**config.mk**
```make
export PLATFORM = asap7
export DESIGN_NAME = cic_decimator
export DESIGN_NICKNAME = d
export VERILOG_FILES = /design/src/rtl/cic_decimator.sv
export SDC_FILE = /design/constraint.sdc
export NUM_CORES = 1
export LEC_CHECK = 0
export BUFFER_PORTS_ARGS = -buffer_cell BUFx2_ASAP7_75t_R
export CORE_ASPECT_RATIO = 1.25
export CORE_MARGIN = 2
export CORE_UTILIZATION = 45
export CORNER = TC
export CTS_BUF_LIST = BUFx4_ASAP7_75t_R
export CTS_CLUSTER_DIAMETER = 25
export DETAILED_ROUTE_END_ITERATION = 10
export GPL_TIMING_DRIVEN = 0
export HOLD_SLACK_MARGIN = 15.0
export PLACE_DENSITY = 0.72
export SLEW_MARGIN = 20
export SYNTH_ARGS = -nofsm -noshare
export SYNTH_HDL_FRONTEND = slang
export SYNTH_SLANG_ARGS = --single-unit
```
**constraint.sdc**
```tcl
# times in ps, capacitances in fF
create_clock -name clk -period 2350 [get_ports clk]
set_input_delay 587.5 -clock clk [delete_from_list [all_inputs] [get_ports clk]]
set_output_delay 587.5 -clock clk [all_outputs]
set_load 3 [all_outputs]
```
**src/rtl/cic_decimator.sv**
```systemverilog
// cic_decimator
//   Three-stage CIC decimator (R = 3, differential delay 1) with a
//   round-half-up / saturating output stage and a pass-through bypass mode.
//   The decimated stream feeds the downstream notch stage.
//
// Ports
//   clk        system clock (18 MHz)
//   rst_n      asynchronous active-low reset
//   in_valid   qualifies x_in in the current cycle
//   x_in       signed input sample, DATA_WIDTH bits
//   bypass     1 = pass x_in/in_valid straight through with one cycle latency
//   x_out      signed decimated sample, held between strobes
//   out_valid  one-cycle strobe qualifying x_out
module cic_decimator #(
  parameter int DATA_WIDTH = 16
) (
  input  logic                         clk,
  input  logic                         rst_n,
  input  logic                         in_valid,
  input  logic signed [DATA_WIDTH-1:0] x_in,
  input  logic                         bypass,
  output logic signed [DATA_WIDTH-1:0] x_out,
  output logic                         out_valid
);

  // Bit growth of a 3rd-order CIC with R*M = 3 is ceil(3*log2(3)) = 5 bits.
  localparam int ACC_WIDTH = DATA_WIDTH + 5;

  localparam logic signed [ACC_WIDTH:0] SAT_MAX = (ACC_WIDTH+1)'((2 ** (DATA_WIDTH-1)) - 1);
  localparam logic signed [ACC_WIDTH:0] SAT_MIN = -SAT_MAX - (ACC_WIDTH+1)'(1);

  // Divide by 32 with round-half-up, then clamp to the output range.
  // One guard bit keeps the +16 from wrapping near the top of the range.
  function automatic logic signed [DATA_WIDTH-1:0] round_sat(
    input logic signed [ACC_WIDTH-1:0] v
  );
    logic signed [ACC_WIDTH:0] r;
    logic signed [ACC_WIDTH:0] s;
    r = {v[ACC_WIDTH-1], v} + (ACC_WIDTH+1)'(16);
    s = r >>> 5;
    if (s > SAT_MAX) begin
      s = SAT_MAX;
    end else if (s < SAT_MIN) begin
      s = SAT_MIN;
    end
    return DATA_WIDTH'(s);
  endfunction

  logic [1:0]                  phase;
  logic                        comb_en;
  logic signed [ACC_WIDTH-1:0] int1, int2, int3;
  logic signed [ACC_WIDTH-1:0] d1, d2, d3;
  logic signed [ACC_WIDTH-1:0] c1, c2, c3;
  logic signed [ACC_WIDTH-1:0] x_ext;
  logic                        accept;

  assign x_ext  = {{(ACC_WIDTH-DATA_WIDTH){x_in[DATA_WIDTH-1]}}, x_in};
  assign accept = in_valid && !bypass;

  // Comb section reads int3 before this cycle's integrator update.
  always_comb begin
    c1 = int3 - d1;
    c2 = c1 - d2;
    c3 = c2 - d3;
  end

  // ---- stage 0: sample acceptance, phase tracking, decimation event ----
  always_ff @(posedge clk or negedge rst_n) begin
    if (!rst_n) begin
      phase   <= 2'd0;
      comb_en <= 1'b0;
    end else if (bypass) begin
      phase   <= 2'd0;
      comb_en <= 1'b0;
    end else begin
      comb_en <= accept && (phase == 2'd2);
      if (accept) begin
        phase <= (phase == 2'd2) ? 2'd0 : phase + 2'd1;
      end
    end
  end

  // ---- stage 0: integrators (wrap modulo 2^ACC_WIDTH) ----
  always_ff @(posedge clk or negedge rst_n) begin
    if (!rst_n) begin
      int1 <= '0;
      int2 <= '0;
      int3 <= '0;
    end else if (bypass) begin
      int1 <= '0;
      int2 <= '0;
      int3 <= '0;
    end else if (accept) begin
      int1 <= int1 + x_ext;
      int2 <= int2 + int1;
      int3 <= int3 + int2;
    end
  end

  // ---- stage 1: comb delays and output register ----
  always_ff @(posedge clk or negedge rst_n) begin
    if (!rst_n) begin
      d1        <= '0;
      d2        <= '0;
      d3        <= '0;
      x_out     <= '0;
      out_valid <= 1'b0;
    end else if (bypass) begin
      // A comb_en pending in this cycle is deliberately dropped here.
      d1        <= '0;
      d2        <= '0;
      d3        <= '0;
      x_out     <= x_in;
      out_valid <= in_valid;
    end else begin
      out_valid <= comb_en;
      if (comb_en) begin
        d1    <= int3;
        d2    <= c1;
        d3    <= c2;
        x_out <= round_sat(c3);
      end
    end
  end

endmodule

```
* Yosys cells after proc, flatten, opt, wreduce, memory -nomap -nowiden
Cells that the tools add are included.
W data, S select, Z words.
** Word-level totals
- Flip-flop bits (word level) :: 146
- Latch bits :: 0
- Bits in writable memories :: 0
- Bits in read-only memories :: 0
- Bits of input ports :: 20
- Output and inout port bits :: 17
- Logic and storage cells :: 47
- Memories :: 0
** Operators by class
- $add $sub $neg :: 8
- Multipliers :: 0
- Div/mod/pow operators :: 0
- $lt $le $gt $ge :: 2
- Equal/unequal tests :: 1
- Shift operators :: 0
- Mux-type cells :: 21
- Bitwise logic cells :: 0
- Reductions and logical operators :: 5
** Operator list (number)
- $mux W21 :: 12
- $mux W16 :: 4
- $sub A21 B21 Y21 :: 3
- $add A21 B21 Y21 :: 2
- $add A21 B6 Y22 const B :: 1
- $add A21 B16 Y21 :: 1
- $gt A17 B16 Y1 const B :: 1
- $lt A17 B16 Y1 const B :: 1
- $mux W2 :: 3
- $reduce_bool A2 Y1 :: 2
- $add A2 B1 Y2 const B :: 1
- $eq A2 B2 Y1 const B :: 1
- $logic_and A1 B1 Y1 :: 2
- $mux W1 :: 2
- $logic_not A1 Y1 :: 1

* Depth between registers and ports, before layout
- Word-level depth :: 9
- Mapped depth :: 26
- Depth with buffers taken out :: 25

* Least setup slack after synthesis
No wires, ideal clock.
- Path type :: input to register
- Start point :: in x_in[0]
- End point :: reg int1[20]
- Setup time :: 8.0 ps
- Arrival :: 1191.9 ps
- Data required time :: 2342.0 ps
- Slack :: 1150.1 ps
- Stages on the path :: 23
- Buffers on the path :: 0
- Path through :: AND2x2 -> FAx1 -> INVx1 -> FAx1 -> INVx1 -> FAx1 -> MAJx2 -> MAJx2 -> MAJx2 -> MAJx2 -> MAJx2 -> MAJx2 -> MAJx2 -> MAJx2 -> MAJx2 -> MAJx2 -> MAJx2 -> MAJx2 -> OR4x1 -> INVx1 -> OA21x2 -> XNOR2x2 -> AND2x2
** Between the ends
- Longest elaborated chain between the ends :: 3
** Ends and longest elaborated chain
- from (decl) :: RTL line 20 : input logic signed [DATA_WIDTH-1:0] x_in,
- $add A21 B16 Y21 :: RTL line 94 : int1 <= int1 + x_ext;
- $mux W21 :: RTL line 93 : end else if (accept) begin
- $mux W21 :: RTL line 89 : end else if (bypass) begin
- to (signal assigned) :: RTL line 94
- to (decl) :: RTL line 51 : logic signed [ACC_WIDTH-1:0] int1, int2, int3;
No other way between the ends. The select of a mux whose other input is x is not followed.
A chain may end at the register's enable or synchronous reset.

* Final worst setup path
Same ends and word-level chain as after synthesis.

==> flow_summary.yaml <==
global_route:
  grt_pass1_wl_um: 6460
  m3_usage_pct: 17.6
  grt_start_max_net_pins: 53
  grt_busiest_layer: "M3"
  grt_use_m4_pct: 1.99
  first_global_vias: 12938
  grt_residual_overflow: 0
  all_layer_global_routing_usage_pct: 7.95
  global_route.usage.m2_pct: 17.3
power_and_ir_drop:
  netSwitchingPower_uw: 159
  power.share.sequential_pct: 15.0
  powerDensity_nw_per_um2: 1660
  irDropWorstVdd_mv: 0.735
  share_clk_of_total_power_pct: 12.5
  cellLeakagePower_nw: 170
  post-layout-total-power_uw: 356
  internal_power_uw: 196
  power.share.switching_pct: 44.8
  share_comb_of_total_power_pct: 72.5
cts:
  post_cts_hold_buffer_count: 0
  cts.repair_timing.setup_buffer_count: 0
  clockRootBuffer: "BUFx4_ASAP7_75t_R"
  clkSinkCount: 146
  clk_latency_ps: 80
  cts.path.max_buffers: 2
  h-tree-depth: 4
  numCtsBuffers: 17
  tritoncts_clock_tree: "done"
  clkTransAtPathRegs_ps: 26
  cts-resized-gates: 0
floorplanning:
  die-area_um2: 622
  die_height_um: 27.4
  io-pin-count: 37
  num_rows: 86
  core_um2: 433
  fp.dieW_um: 22.7
  floorplan.initialDensity_pct: 45.5
sta:
  final.setup.tns_ps: 0
  max_slew_vio_count: 0
  setup_viol_count_final: 0
  share_of_the_cycle_needed_by_the_critical_path_after_routing_pct: 50.1
  fmax_mhz: 849
  period_minus_slack_ps: 1177
  clock_skew_ps: 6.39
  report.final.hold_viol_count: 0
  rsz0062_at_grt: "no"
  max_slew_margin_pct: 68.4
  measured_slew_at_the_worst_slew_check_pin_ps: 101
synthesis:
  synth_comb_area_leader: "compound AO/OA/AOI/OAI gates"
  synth-compound-area-share_pct: 27.5
  synthesis.area_um2: 197
  synth_adder_area_share_pct: 6.78
  yosys.area_share.simple_pct: 17.4
  yosys_warnings: 1
  synth.ff_latch_count: 146
  seq_area_frac_synth_pct: 28.1
  postSynthAreaPerCell_um2: 0.136
  synth-async-reset-ratio_pct: 100
  yosys_most_used_dff: "DFFASRHQNx1_ASAP7_75t_R"
  xor_xnor_share_of_the_synthesized_area_pct: 13.2
  synth_cells: 1444
  count_of_cell_types_in_the_netlist: 54
layout:
  area_growth_syn_to_layout_pct: 9.12
  nNetsFinal: 1678
  filler_cell_count: 2205
  layout_common_cells: "DFFASRHQNx1_ASAP7_75t_R, TIEHIx1_ASAP7_75t_R, INVx1_ASAP7_75t_R, BUFx2_ASAP7_75t_R, XNOR2x2_ASAP7_75t_R"
  drive_above_1_share_pct: 41.0
  antenna_cells: 0
detailed_routing:
  dr_wl_m3_um: 2230
  vias_per_cell: 7.76
  wl_um: 4110
  m4RoutedLength_um: 399
  wl_m2_um: 1420
  final_antenna_net_count: 0
  drt_first_pass_iters: 4
  detailedRoute.firstIterationViolations: 275
  drt_drc_violations_left: 0
  wl_per_cell_um: 2.25
  dr_total_vias: 14198
worst_setup_path:
  cp.arrival_ps: 1236
  timing.critical_path.required_ps: 2408
  criticalPathCategory: "primary input to flop"
  worst_setup_path_start_kind: "primary input"
  cpLargestDelayFamily: "adder cells"
  cp_cell_sequence: "BUFx2 > AND2x2 > FAx1 > INVx1 > FAx1 > INVx1 > FAx1 > MAJx2 > MAJx2 > MAJx2 > MAJx2 > MAJx2 > MAJx2 > MAJx2 > MAJx2 > MAJx2 > MAJx2 > MAJx2 > MAJx2 > OR4x1 > INVx1 > OA21x2 > XNOR2x2 > AND2x2"
  timing.critical_path.mode_cell: "MAJx2_ASAP7_75t_R"
  slowest_stage: "OR4x1_ASAP7_75t_R"
  critPathMaxFanout: 5
  critical_path.n_buffers_inverters: 4
  biggest_cell_delay_along_the_critical_path_ps: 40
  worstSetupEndpointType: "flop"
min_path:
  hold_path.class: "flop to flop"
flow_run:
  max_cap_check_violation_count: 0
place:
  place_congestion: 0.589
  io_buffers: 33
  place_hpwl_um: 3290
outcome:
  run_status: "finished clean"
-- cells in the mapped netlist, types with 8 or more instances --
| cell type | count | area, µm² |
|---|---|---|
| OR2x2_ASAP7_75t_R | 18 | 1.57 |
| OAI21x1_ASAP7_75t_R | 24 | 2.80 |
| OA211x2_ASAP7_75t_R | 67 | 7.81 |
| AND2x2_ASAP7_75t_R | 71 | 6.21 |
| OR3x1_ASAP7_75t_R | 29 | 2.54 |
| FAx1_ASAP7_75t_R | 14 | 2.86 |
| BUFx2_ASAP7_75t_R | 76 | 5.54 |
| DFFASRHQNx1_ASAP7_75t_R | 146 | 55.3 |
| OA222x2_ASAP7_75t_R | 15 | 2.62 |
| AOI22x1_ASAP7_75t_R | 16 | 2.33 |
| AND3x1_ASAP7_75t_R | 74 | 6.47 |
| NOR2x1_ASAP7_75t_R | 33 | 2.89 |
| AO22x1_ASAP7_75t_R | 41 | 5.38 |
| XNOR2x1_ASAP7_75t_R | 8 | 1.40 |
| OR4x1_ASAP7_75t_R | 19 | 1.94 |
| NAND2x1_ASAP7_75t_R | 86 | 7.52 |
| AOI21x1_ASAP7_75t_R | 56 | 6.53 |
| XOR2x2_ASAP7_75t_R | 48 | 7.70 |
| INVx1_ASAP7_75t_R | 132 | 5.77 |
| AND4x1_ASAP7_75t_R | 15 | 1.53 |
| NAND3x1_ASAP7_75t_R | 9 | 1.44 |
| MAJx2_ASAP7_75t_R | 80 | 10.5 |
| BUFx3_ASAP7_75t_R | 11 | 0.962 |
| OA21x2_ASAP7_75t_R | 76 | 7.76 |
| AO221x1_ASAP7_75t_R | 20 | 2.92 |
| XNOR2x2_ASAP7_75t_R | 102 | 16.4 |
| AO21x1_ASAP7_75t_R | 65 | 5.69 |
| AO32x1_ASAP7_75t_R | 13 | 1.52 |
-- per-stage QoR --
step           area [µm²]  setup WS (ps)  util (%)  instances  hold slack, ps
5_1_grt               215           1163      49.7       1829            57.9
4_1_cts               215           1174      49.7       1829            57.1
2_1_floorplan         203           1150         -       1589            55.2
6_report              215           1173      49.7       1829            57.7
3_5_place_dp          212           1093      49.0       1797            57.9
3_3_place_gp          211           1096      48.7       1794            57.3
-- final timing paths --
check / from / end / slack (ps) / cells after the start
setup / recovery: x_in[0] / int1[20] / 1173 / 24
hold / removal: d3[4] / d3[4] / 58 / 1
setup reg to reg: int3[0] / x_out[9] / 1383 / 26
hold reg to reg: d3[4] / d3[4] / 58 / 1
max in group asynchronous: rst_n / d2[14] / 1716 / 3
min in group asynchronous: rst_n / int1[5] / 505 / 1
-- worst register-to-register path: stages, from the launching register on --
cell,delay [ps]
DFFASRHQNx1_ASAP7_75t_R,58
BUFx3_ASAP7_75t_R,28
AND2x2_ASAP7_75t_R,26
FAx1_ASAP7_75t_R,63
INVx1_ASAP7_75t_R,23
FAx1_ASAP7_75t_R,48
FAx1_ASAP7_75t_R,63
INVx1_ASAP7_75t_R,21
OA222x2_ASAP7_75t_R,31
AO21x1_ASAP7_75t_R,25
MAJx2_ASAP7_75t_R,28
INVx1_ASAP7_75t_R,12
FAx1_ASAP7_75t_R,26
INVx1_ASAP7_75t_R,21
FAx1_ASAP7_75t_R,28
AO22x1_ASAP7_75t_R,33
AO32x1_ASAP7_75t_R,34
AO221x1_ASAP7_75t_R,39
AO221x1_ASAP7_75t_R,40
OA211x2_ASAP7_75t_R,40
XOR2x2_ASAP7_75t_R,40
AND5x2_ASAP7_75t_R,47
AND4x2_ASAP7_75t_R,45
AND3x1_ASAP7_75t_R,33
AO21x2_ASAP7_75t_R,34
BUFx6f_ASAP7_75t_R,27
OA222x2_ASAP7_75t_R,35
-- flip-flops by register name (all words and copies together), names as in the netlist --
signal and flops:
comb_en 1, d1 21, d2 21, d3 21
int1 21, int2 21, int3 21, out_valid 1
phase 2, x_out 16
-- cell families after synthesis --
group,Yosys count
AO/OA/AOI/OAI,440
adder cells (fa/ha/maj),94
flip-flops,146
AND/OR/NAND/NOR,369
XOR/XNOR,161
buffers and inverters,233
other,1
-- routing by layer --
layer  share of wire (%)  up-vias
M7                     0        -
M6                     0        0
M5                   1.5        0
M4                   9.7       50
M3                    54      608
M2                    35     8188
M1                     -     5352
-- final cells by class --
type / count / area [µm²] / share of cell area (%)
multi-input combinational: 1064 / 128 / 59.5
sequential: 146 / 55.3 / 25.8
buffer: 94 / 7.46 / 3.48
tie: 146 / 6.39 / 2.97
inverter: 139 / 6.24 / 2.91
tap: 172 / 5.02 / 2.33
timing repair buffer: 36 / 3.76 / 1.75
clock buffer: 19 / 1.94 / 0.903
clock inverter: 13 / 0.889 / 0.414
-- power groups by stage --
stage | combinational, mW | clock, mW | sequential [mW]
2_1_floorplan | 0.230 | 0 | 0.0546
3_3_place_gp | 0.253 | 0 | 0.0549
3_5_place_dp | 0.257 | 0 | 0.0549
4_1_cts | 0.257 | 0.0449 | 0.0534
5_1_grt | 0.268 | 0.0472 | 0.0536
6_report | 0.258 | 0.0446 | 0.0534
Note: power is estimated with default switching activity, not from simulation.
